==> src/rtl/arb_pkg.sv <==
`default_nettype none
// ============================================================================
//  Module      : arb_pkg
//  Description : Shared definitions for the 4-way round-robin arbiter:
//                FSM state encoding, requester count / index width, and the
//                rotating-priority winner pick.
//  Revision    : 1.0  initial release
// ============================================================================
package arb_pkg;

    localparam int N_REQ = 4;
    localparam int IDX_W = 2;

    typedef enum logic {
        IDLE  = 1'b0,
        GRANT = 1'b1
    } arb_state_t;

    // First set request bit when scanning ptr, ptr+1, ... (mod N_REQ).
    // The index arithmetic wraps naturally in IDX_W bits. Returns ptr when
    // no request is set; callers qualify the result with |req.
    function automatic logic [IDX_W-1:0] rr_pick(
        input logic [N_REQ-1:0] req,
        input logic [IDX_W-1:0] ptr
    );
        logic [IDX_W-1:0] w_idx;
        logic [IDX_W-1:0] w_cand;
        logic             w_found;
        w_idx   = ptr;
        w_found = 1'b0;
        for (int k = 0; k < N_REQ; k++) begin
            w_cand = ptr + IDX_W'(k);
            if (!w_found && req[w_cand]) begin
                w_idx   = w_cand;
                w_found = 1'b1;
            end
        end
        return w_idx;
    endfunction

endpackage
`default_nettype wire

==> src/rtl/decoder2_4.sv <==
`default_nettype none
// ============================================================================
//  Module      : decoder2_4
//  Description : 2-to-4 line decoder. a is the MSB, b the LSB; exactly one
//                of d0..d3 is high for every input combination.
//  Ports       : a, b   in  select bits (a = MSB)
//                d0..d3 out decoded lines
//  Revision    : 1.0  initial release
// ============================================================================
module decoder2_4 (
    input  logic a,
    input  logic b,
    output logic d0,
    output logic d1,
    output logic d2,
    output logic d3
);

    assign d0 = ~a & ~b;
    assign d1 = ~a &  b;
    assign d2 =  a & ~b;
    assign d3 =  a &  b;

endmodule
`default_nettype wire

==> src/rtl/rr_arbiter4.sv <==
`default_nettype none
// ============================================================================
//  Module      : rr_arbiter4
//  Description : Round-robin arbiter, four requesters, one shared resource.
//                A winner is picked from IDLE with rotating priority, held
//                until it drops its request or the hold timer expires, and
//                decoded to a one-hot grant. One dead IDLE cycle separates
//                consecutive grants.
//  Ports       : clk        in   rising-edge clock
//                rst_n      in   synchronous reset, active-low
//                req[3:0]   in   request per requester
//                gnt[3:0]   out  one-hot grant, 0000 when idle
//                gnt_valid  out  a grant is active
//                gnt_idx    out  encoded owner index (valid with gnt_valid)
//                timeout    out  one-cycle pulse on forced revocation
//  Params      : MAX_HOLD   max consecutive grant cycles, 0 = unlimited
//  Revision    : 1.0  initial release
// ============================================================================
module rr_arbiter4
    import arb_pkg::*;
#(
    parameter int MAX_HOLD = 8
) (
    input  logic             clk,
    input  logic             rst_n,
    input  logic [N_REQ-1:0] req,
    output logic [N_REQ-1:0] gnt,
    output logic             gnt_valid,
    output logic [IDX_W-1:0] gnt_idx,
    output logic             timeout
);

    localparam bit c_TIMER_EN = (MAX_HOLD > 0);
    // Counter must hold 0..MAX_HOLD-1; keep at least one bit when unlimited.
    localparam int c_CNT_W    = (MAX_HOLD > 0) ? $clog2(MAX_HOLD + 1) : 1;

    arb_state_t         r_state;
    logic [IDX_W-1:0]   r_ptr;
    logic [IDX_W-1:0]   r_gnt_idx;
    logic [c_CNT_W-1:0] r_hold_cnt;
    logic               r_timeout;

    logic [IDX_W-1:0]   w_winner;
    logic               w_owner_req;
    logic               w_hold_last;
    logic               w_d0;
    logic               w_d1;
    logic               w_d2;
    logic               w_d3;

    assign w_winner    = rr_pick(req, r_ptr);
    assign w_owner_req = req[r_gnt_idx];

    generate
        if (c_TIMER_EN) begin : g_timer
            assign w_hold_last = (r_hold_cnt == c_CNT_W'(MAX_HOLD - 1));
        end else begin : g_no_timer
            assign w_hold_last = 1'b0;
        end
    endgenerate

    // Release is checked before the timer so a coincident drop of the
    // request is a plain release with no timeout pulse.
    always_ff @(posedge clk) begin
        if (!rst_n) begin
            r_state    <= IDLE;
            r_ptr      <= '0;
            r_gnt_idx  <= '0;
            r_hold_cnt <= '0;
            r_timeout  <= 1'b0;
        end else begin
            r_timeout <= 1'b0;
            case (r_state)
                IDLE: begin
                    if (|req) begin
                        r_state    <= GRANT;
                        r_gnt_idx  <= w_winner;
                        r_hold_cnt <= '0;
                    end
                end
                GRANT: begin
                    if (!w_owner_req) begin
                        r_state <= IDLE;
                        r_ptr   <= r_gnt_idx + IDX_W'(1);
                    end else if (w_hold_last) begin
                        r_state   <= IDLE;
                        r_ptr     <= r_gnt_idx + IDX_W'(1);
                        r_timeout <= 1'b1;
                    end else if (c_TIMER_EN) begin
                        r_hold_cnt <= r_hold_cnt + c_CNT_W'(1);
                    end
                end
                default: begin
                    r_state <= IDLE;
                end
            endcase
        end
    end

    decoder2_4 u_dec (
        .a  (r_gnt_idx[1]),
        .b  (r_gnt_idx[0]),
        .d0 (w_d0),
        .d1 (w_d1),
        .d2 (w_d2),
        .d3 (w_d3)
    );

    assign gnt_valid = (r_state == GRANT);
    assign gnt       = {w_d3, w_d2, w_d1, w_d0} & {N_REQ{gnt_valid}};
    assign gnt_idx   = r_gnt_idx;
    assign timeout   = r_timeout;

endmodule
`default_nettype wire

==> config.mk <==
export PLATFORM = asap7
export DESIGN_NAME = rr_arbiter4
export DESIGN_NICKNAME = d
export VERILOG_FILES = /design/src/rtl/arb_pkg.sv /design/src/rtl/decoder2_4.sv /design/src/rtl/rr_arbiter4.sv
export SDC_FILE = /design/constraint.sdc
export NUM_CORES = 1
export LEC_CHECK = 0
export BUFFER_PORTS_ARGS = -buffer_cell BUFx2_ASAP7_75t_R
export CORE_MARGIN = 0.5
export CORE_UTILIZATION = 55
export CORNER = BC
export CTS_CLUSTER_SIZE = 25
export DETAILED_ROUTE_END_ITERATION = 10
export GPL_TIMING_DRIVEN = 0
export PLACE_DENSITY = 0.8
export SYNTH_ARGS = -nofsm -noshare
export SYNTH_HDL_FRONTEND = slang
export SYNTH_SLANG_ARGS = --single-unit
==> constraint.sdc <==
# times in ps, capacitances in fF
create_clock -name clk -period 360 [get_ports clk]
set_input_delay 72 -clock clk [delete_from_list [all_inputs] [get_ports clk]]
set_output_delay 72 -clock clk [all_outputs]
set_load 2 [all_outputs]
==> flow_summary.ini, run 1 <==
[timing]
fin_tns_setup_ps = 0
period_needed_ps = 215
setup_viol = 0
final.setup_skew_ps = 1.57
worst_slew_pin_slew_ps = 57.8
rsz0062_at_grt = no
period_share_pct = 59.7
finalMaxSlewViolations = 0
fmax_ghz = 4.65
hold_viol = 0
slew_headroom_pct = 81.9

[critical_path]
rr_endpoint = r_hold_cnt[1]
crit_chain = BUFx3 -> INVx1 -> AND3x1 -> BUFx2
cp_data_required_time_ps = 288
startpoint_type = register
worstPathMaxFanout = 10
crit_path_max_incr_delay_ps = 35
crit_arrival_ps = 143
r2r-start = gnt_idx[0]
reg2reg_setup_slack_ps = 168
crit_path_end_kind = output pin
path_class = register to output pin
reg2reg_depth = 4
slowest_stage = DFFHQNx1

[clock_tree]
clock_latency_ps = 30
cts_num_sinks = 10
htree_levels = 1
cts_setup_buffers = 0
postCtsResizedCells = 0
clock_path_buffers = 2
root_buffer = BUFx2
cts_tree = done
cts_made_buffers = 3
path_clk_slew_ps = 16
cts_hold_buf = 0

[finish]
fillers = 114
finalInstanceArea_sq_um = 12.3
layout_common_cells = BUFx2, INVx1, DFFHQNx1
n_antenna_cell = 0
layout-drive-gt1-share_pct = 35.3
final_common_cell = BUFx2
area_delta_synth_final_pct = 19.5
nNetsFinal = 109

[route]
detail_route.wl_per_cell_um = 1.28
initialDrtViolationCount = 11
via_per_inst = 6.05
firstDrtPassIters = 2
wl_um = 169
wl_m3_um = 79
wl_m2_um = 67
antenna_left = 0
dr_wl_m4_um = 18
drc = 0
vias = 798

[die]
fp.dieW_um = 5.33
die_y_um = 5.33
die_area_sq_um = 28.4
core_sq_um = 17.3
ioPinCount = 14
initial_core_util_pct = 59.7
rows = 15

[outcome]
outcome = completed

[power_and_ir_drop]
p_leak_nw = 7.18
clockPowerShare_pct = 25.5
p_sw_share_pct = 34.3
p_int_w = 0.0000873
power.switching_w = 0.0000456
power_density_nw_per_um2 = 10800
ir_drop_uv = 2480
power_frac_seq_pct = 39.2
power.share.combinational_pct = 35.3

[hold_path]
min_to = r_hold_cnt[3]
min_path_type = register to register
hold_depth = 1
hp-start = r_hold_cnt[3]

[global_routing]
grt_pass1_wl_um = 310
grt_remaining_overflow = 0
grt_pass1_vias = 763
grt_max_degree = 11
grt.total_usage_pct = 8.72

[yosys]
ys_seq_area_share_pct = 28.3
synth_cells = 87
synth.distinct_cells = 29
syn_area_sq_um = 10.3
syn-mean-instance-area_sq_um = 0.118
synth-seq-cells = 10
yosys_warnings = 1
syn_nets = 93

[placed_design]
finalWeightedCongestion = 0.503
dp_hpwl_um = 132
io_buffers = 11
dpl-instance-area_sq_um = 12.0

[run]
maxCapViolations = 0
-- worst max path at each step --
stage | slack [ps] | start | depth (start not counted) | to
2_1_floorplan | 148 | req[3] | 6 | r_hold_cnt[1]
5_1_grt | 140 | gnt_valid | 4 | gnt[0]
4_1_cts | 145 | gnt_valid | 4 | gnt[0]
3_5_place_dp | 139 | req[2] | 6 | r_hold_cnt[1]
6_report | 145 | gnt_valid | 4 | gnt[0]
3_3_place_gp | 141 | req[2] | 6 | r_hold_cnt[1]
-- flip-flops by register name, summed over array words and instances, names as in the netlist --
name and flops:
r_hold_cnt 4, gnt_idx 2, r_ptr 2, gnt_valid 1
timeout 1
-- routing by layer --
layer / vias up / part of all wire [%] / GRT usage [%]
M7: - / 0 / 0
M4: 6 / 11 / 3.36
M5: 0 / 2.4 / 3.79
M6: 0 / 0 / 0
M3: 50 / 47 / 15.5
M1: 338 / - / -
M2: 404 / 40 / 20.4
-- Yosys cell counts --
library cell | n | area [sq um]
OR3x1 | 6 | 0.525
OAI21x1 | 1 | 0.117
OR4x1 | 5 | 0.510
AND4x2 | 1 | 0.117
AO21x1 | 6 | 0.525
INVx5 | 1 | 0.102
AND5x1 | 1 | 0.117
BUFx6f | 1 | 0.146
NOR3x1 | 2 | 0.321
OR2x2 | 1 | 0.0875
OR4x2 | 1 | 0.117
INVx1 | 12 | 0.525
BUFx3 | 2 | 0.175
AOI21x1 | 1 | 0.117
OA211x2 | 5 | 0.583
NAND2x2 | 1 | 0.146
AO32x1 | 1 | 0.117
NAND2x1 | 6 | 0.525
AND4x1 | 2 | 0.204
OA21x2 | 2 | 0.204
OAI22x1 | 2 | 0.292
AND2x2 | 1 | 0.0875
AND3x1 | 5 | 0.437
AOI211x1 | 2 | 0.350
DFFHQNx1 | 10 | 2.92
BUFx2 | 3 | 0.219
XNOR2x2 | 1 | 0.160
OA31x2 | 1 | 0.219
NOR2x1 | 4 | 0.350
-- layout make-up --
type                       instances  area [sq um]  area share (%)
clock buffer                       4         0.335            2.72
inverter                          13         0.627            5.09
timing repair buffer              11         0.802            6.51
buffer                             6         0.539            4.38
sequential                        10          2.92            23.7
tap                               30         0.875            7.10
multi-input combinational         58          6.23            50.5
-- power by group through the flow --
| stage | combinational [W] | clock [W] | sequential, W |
|---|---|---|---|
| floorplan | 0.0000392 | 0 | 0.0000530 |
| global placement | 0.0000465 | 0 | 0.0000535 |
| detailed placement | 0.0000469 | 0 | 0.0000536 |
| CTS | 0.0000471 | 0.0000341 | 0.0000521 |
| global route | 0.0000491 | 0.0000355 | 0.0000524 |
| finish | 0.0000469 | 0.0000339 | 0.0000521 |
-- cell families after synthesis --
kind of cell	Yosys count	synth area share (%)
DFF	10	28.3
xor gates and xnor gates	1	1.56
buffers and inverters	19	11.3
and+or+nand+nor	36	34.4
AOI/OAI and AO/OA	21	24.5
-- worst max-delay path: cells and delay by family, from the launching register on --
family / cells / cell delay [ps]
and+or+nand+nor: 1 / 19
buffers and inverters: 3 / 57
DFF: 1 / 35
-- per-stage QoR --
| stage | total power, W | hold slack [ps] | utilization (%) | setup slack [ps] | cells |
|---|---|---|---|---|---|
| 6_report | 0.000133 | 36.6 | 71.3 | 145 | 132 |
| 3_3_place_gp | 0.000100 | 35.8 | 69.4 | 141 | 128 |
| 3_5_place_dp | 0.000100 | 36.1 | 69.4 | 139 | 128 |
| 5_1_grt | 0.000137 | 39.1 | 71.3 | 140 | 132 |
| 4_1_cts | 0.000133 | 36.3 | 71.3 | 145 | 132 |
| 2_1_floorplan | 0.0000923 | 34.6 | - | 148 | 87 |
(Power assumes the default switching activity.)
==> run 2, diff against run 1 <==
--- a/config.mk
+++ b/config.mk
@@ -5,14 +5,15 @@
 export SDC_FILE = /design/constraint.sdc
 export NUM_CORES = 1
 export LEC_CHECK = 0
+export ABC_AREA = 1
 export BUFFER_PORTS_ARGS = -buffer_cell BUFx2_ASAP7_75t_R
 export CORE_MARGIN = 0.5
-export CORE_UTILIZATION = 55
+export CORE_UTILIZATION = 52
 export CORNER = BC
 export CTS_CLUSTER_SIZE = 25
 export DETAILED_ROUTE_END_ITERATION = 10
 export GPL_TIMING_DRIVEN = 0
-export PLACE_DENSITY = 0.8
+export PLACE_DENSITY = 0.77
 export SYNTH_ARGS = -nofsm -noshare
 export SYNTH_HDL_FRONTEND = slang
 export SYNTH_SLANG_ARGS = --single-unit
==> constraint.sdc (replaced) <==
# times in ps, capacitances in fF
create_clock -name clk -period 190 [get_ports clk]
set_input_delay 38 -clock clk [delete_from_list [all_inputs] [get_ports clk]]
set_output_delay 38 -clock clk [all_outputs]
set_load 2 [all_outputs]
==> flow_summary.ini, run 2 <==
[clock_tree]
clock_path_buffers = 2
path_clk_slew_ps = 14
cts_hold_buf = 0
root_buffer = BUFx2
clock_latency_ps = 29
cts_tree = done
htree_levels = 1
cts_num_sinks = 10
cts_made_buffers = 3

[yosys]
syn_nets = 134
synth-seq-cells = 10
ys_seq_area_share_pct = 19.8
yosys_warnings = 1
synth_top_area_cell = DFFHQNx1
synth_cells = 128
synthTopCellsByCount = NAND2x1, NOR2x1, INVx1
syn_area_sq_um = 14.7
syn-mean-instance-area_sq_um = 0.115
async_reset_ff_share_pct = 0
synth.distinct_cells = 27
synth_ff_type = DFFHQNx1
synth_top_area_share_pct = 19.8
synth_area_leaders = DFFHQNx1, NAND2x1, NOR2x1, OAI21x1, AND3x1

[critical_path]
crit_arrival_ps = 213
slowest_stage = DFFHQNx1
path_class = register to register
crit_path_max_incr_delay_ps = 39
reg2reg_setup_slack_ps = 0.1
startpoint_type = register
rr_endpoint = gnt_idx[0]
worstPathMaxFanout = 7
cp_top_family = compound AO/OA/AOI/OAI gates
crit_chain = BUFx6f -> BUFx12f -> BUFx12f -> OAI21x1 -> NAND2x2 -> OAI21x1 -> AO21x1 -> XOR2x2 -> OA21x2
r2r-start = r_ptr[0]
crit_path_end_kind = register
cp_num_buf_inv = 3
cp_data_required_time_ps = 213
reg2reg_depth = 9

[finish]
nNetsFinal = 164
n_antenna_cell = 0
final_util_pct = 67.9
largest_register_ffs = 4
top_register = r_hold_cnt
layout-drive-gt1-share_pct = 34.0
register_area_sq_um = 2.93
area_delta_synth_final_pct = 24.0
multi_input_area_sq_um = 9.99
layout_common_cells = NOR2x1, NAND2x1, BUFx2
fillers = 158

[timing]
finalMaxSlewViolations = 0
fmax_ghz = 5.27
rsz0062_at_grt = yes
slew_headroom_pct = 82.7
period_share_pct = 99.9
hold_ws_ps = 24.9
worst_slew_pin_slew_ps = 55.3
setup_viol = 0
final.setup_skew_ps = 1.96
period_needed_ps = 190
hold_viol = 0
fin_tns_setup_ps = 0

[placed_design]
dp_hpwl_um = 185
finalWeightedCongestion = 0.491
io_buffers = 13

[route]
drc = 0
firstDrtPassIters = 2
via_per_inst = 5.54
wl_m3_um = 130
antenna_left = 0
wl_um = 240
initialDrtViolationCount = 21
top_layer_used = M5
wl_m2_um = 91
vias = 1075
dr_wl_m4_um = 14
detail_route.wl_per_cell_um = 1.24

[power_and_ir_drop]
p_int_w = 0.000305
power_frac_seq_pct = 20.4
power.switching_w = 0.000252
clockPowerShare_pct = 8.5
ir_drop_uv = 11200
power_density_nw_per_um2 = 30500
p_sw_share_pct = 45.2
p_leak_nw = 12.1
power.share.combinational_pct = 71.1

[global_routing]
grt_remaining_overflow = 0
grt.total_usage_pct = 7.39
grt_max_degree = 11
grt_pass1_wl_um = 403
grt_pass1_vias = 1014

[hold_path]
hp-start = rst_n
min_path_type = primary input to register
hold_depth = 2
min_to = timeout

[die]
initial_core_util_pct = 54.7
fp.dieW_um = 6.32
die_y_um = 6.32
rows = 19
core_sq_um = 26.9
ioPinCount = 14
die_area_sq_um = 39.9

[run]
maxCapViolations = 0

[outcome]
outcome = completed
-- run 2: changes by cell type after synthesis, moves of 3 or more --
cell	change
AND3x1	+7
NOR2x1	+14
NAND2x2	+4
OA211x2	-5
NAND2x1	+12
OAI21x1	+10
AO21x1	-3
OR4x1	-3
AOI21x1	+6
OR3x1	-6
-- run 2: power groups by stage --
stage	sequential (W)	clock, W	combinational, W
CTS	0.000115	0.0000466	0.000351
finish	0.000114	0.0000473	0.000396
global route	0.000114	0.0000486	0.000413
global placement	0.000118	0	0.000342
floorplan	0.000117	0	0.000308
detailed placement	0.000119	0	0.000345
-- run 2: logic make-up (layout without fill, tap and decap cells) --
group,count (synthesis),after routing,share of synthesized area [%]
flops,10,10,19.8
simple gates,64,64,42.8
buf+inv,24,52,12.3
compound gates,27,27,21.7
xor+xnor,3,3,3.37
-- run 2: final cells by class --
type                            instances  share of cell area, %
Multi-Input combinational cell         94                   54.8
Buffer                                  7                   5.12
Inverter                               17                   4.88
Timing Repair Buffer                   25                   11.9
Tap cell                               38                   6.08
Sequential cell                        10                   16.1
Clock buffer                            3                   1.20
-- run 2: repair_timing --
item,4_1_cts,5_1_grt
gates resized for setup,1,4
pin swaps,1,5
setup buffers,1,11
endpoints found under the setup margin,4,9
-- run 2: worst max-delay path by stage --
stage	slack [ps]	end	cells after the start	from
floorplan	2	gnt_idx[0]	9	r_ptr[0]
global placement	-9	gnt_idx[0]	9	req[3]
detailed placement	-9	r_hold_cnt[3]	7	gnt_idx[1]
CTS	0.8	gnt_idx[0]	9	r_ptr[0]
global route	-6	gnt_idx[0]	9	r_ptr[0]
finish	0.1	gnt_idx[0]	9	r_ptr[0]
-- run 2: per-stage QoR --
| stage | cell area (sq um) | power, W | instances | setup slack [ps] |
|---|---|---|---|---|
| after floorplan | 14.7 | 0.000426 | 128 | 2.20 |
| after global placement | 16.8 | 0.000461 | 179 | -8.64 |
| after detailed placement | 16.8 | 0.000464 | 179 | -9.13 |
| after CTS | 17.1 | 0.000513 | 183 | 0.786 |
| after global routing | 18.2 | 0.000576 | 194 | -5.94 |
| final | 18.2 | 0.000556 | 194 | 0.0963 |
-- run 2: layer usage --
layer / vias up / GRT usage, %
M1: 468 / -
M2: 560 / 16.9
M3: 37 / 15.9
M4: 10 / 1.86
M5: 0 / 0.956
M6: 0 / 0
M7: - / 0
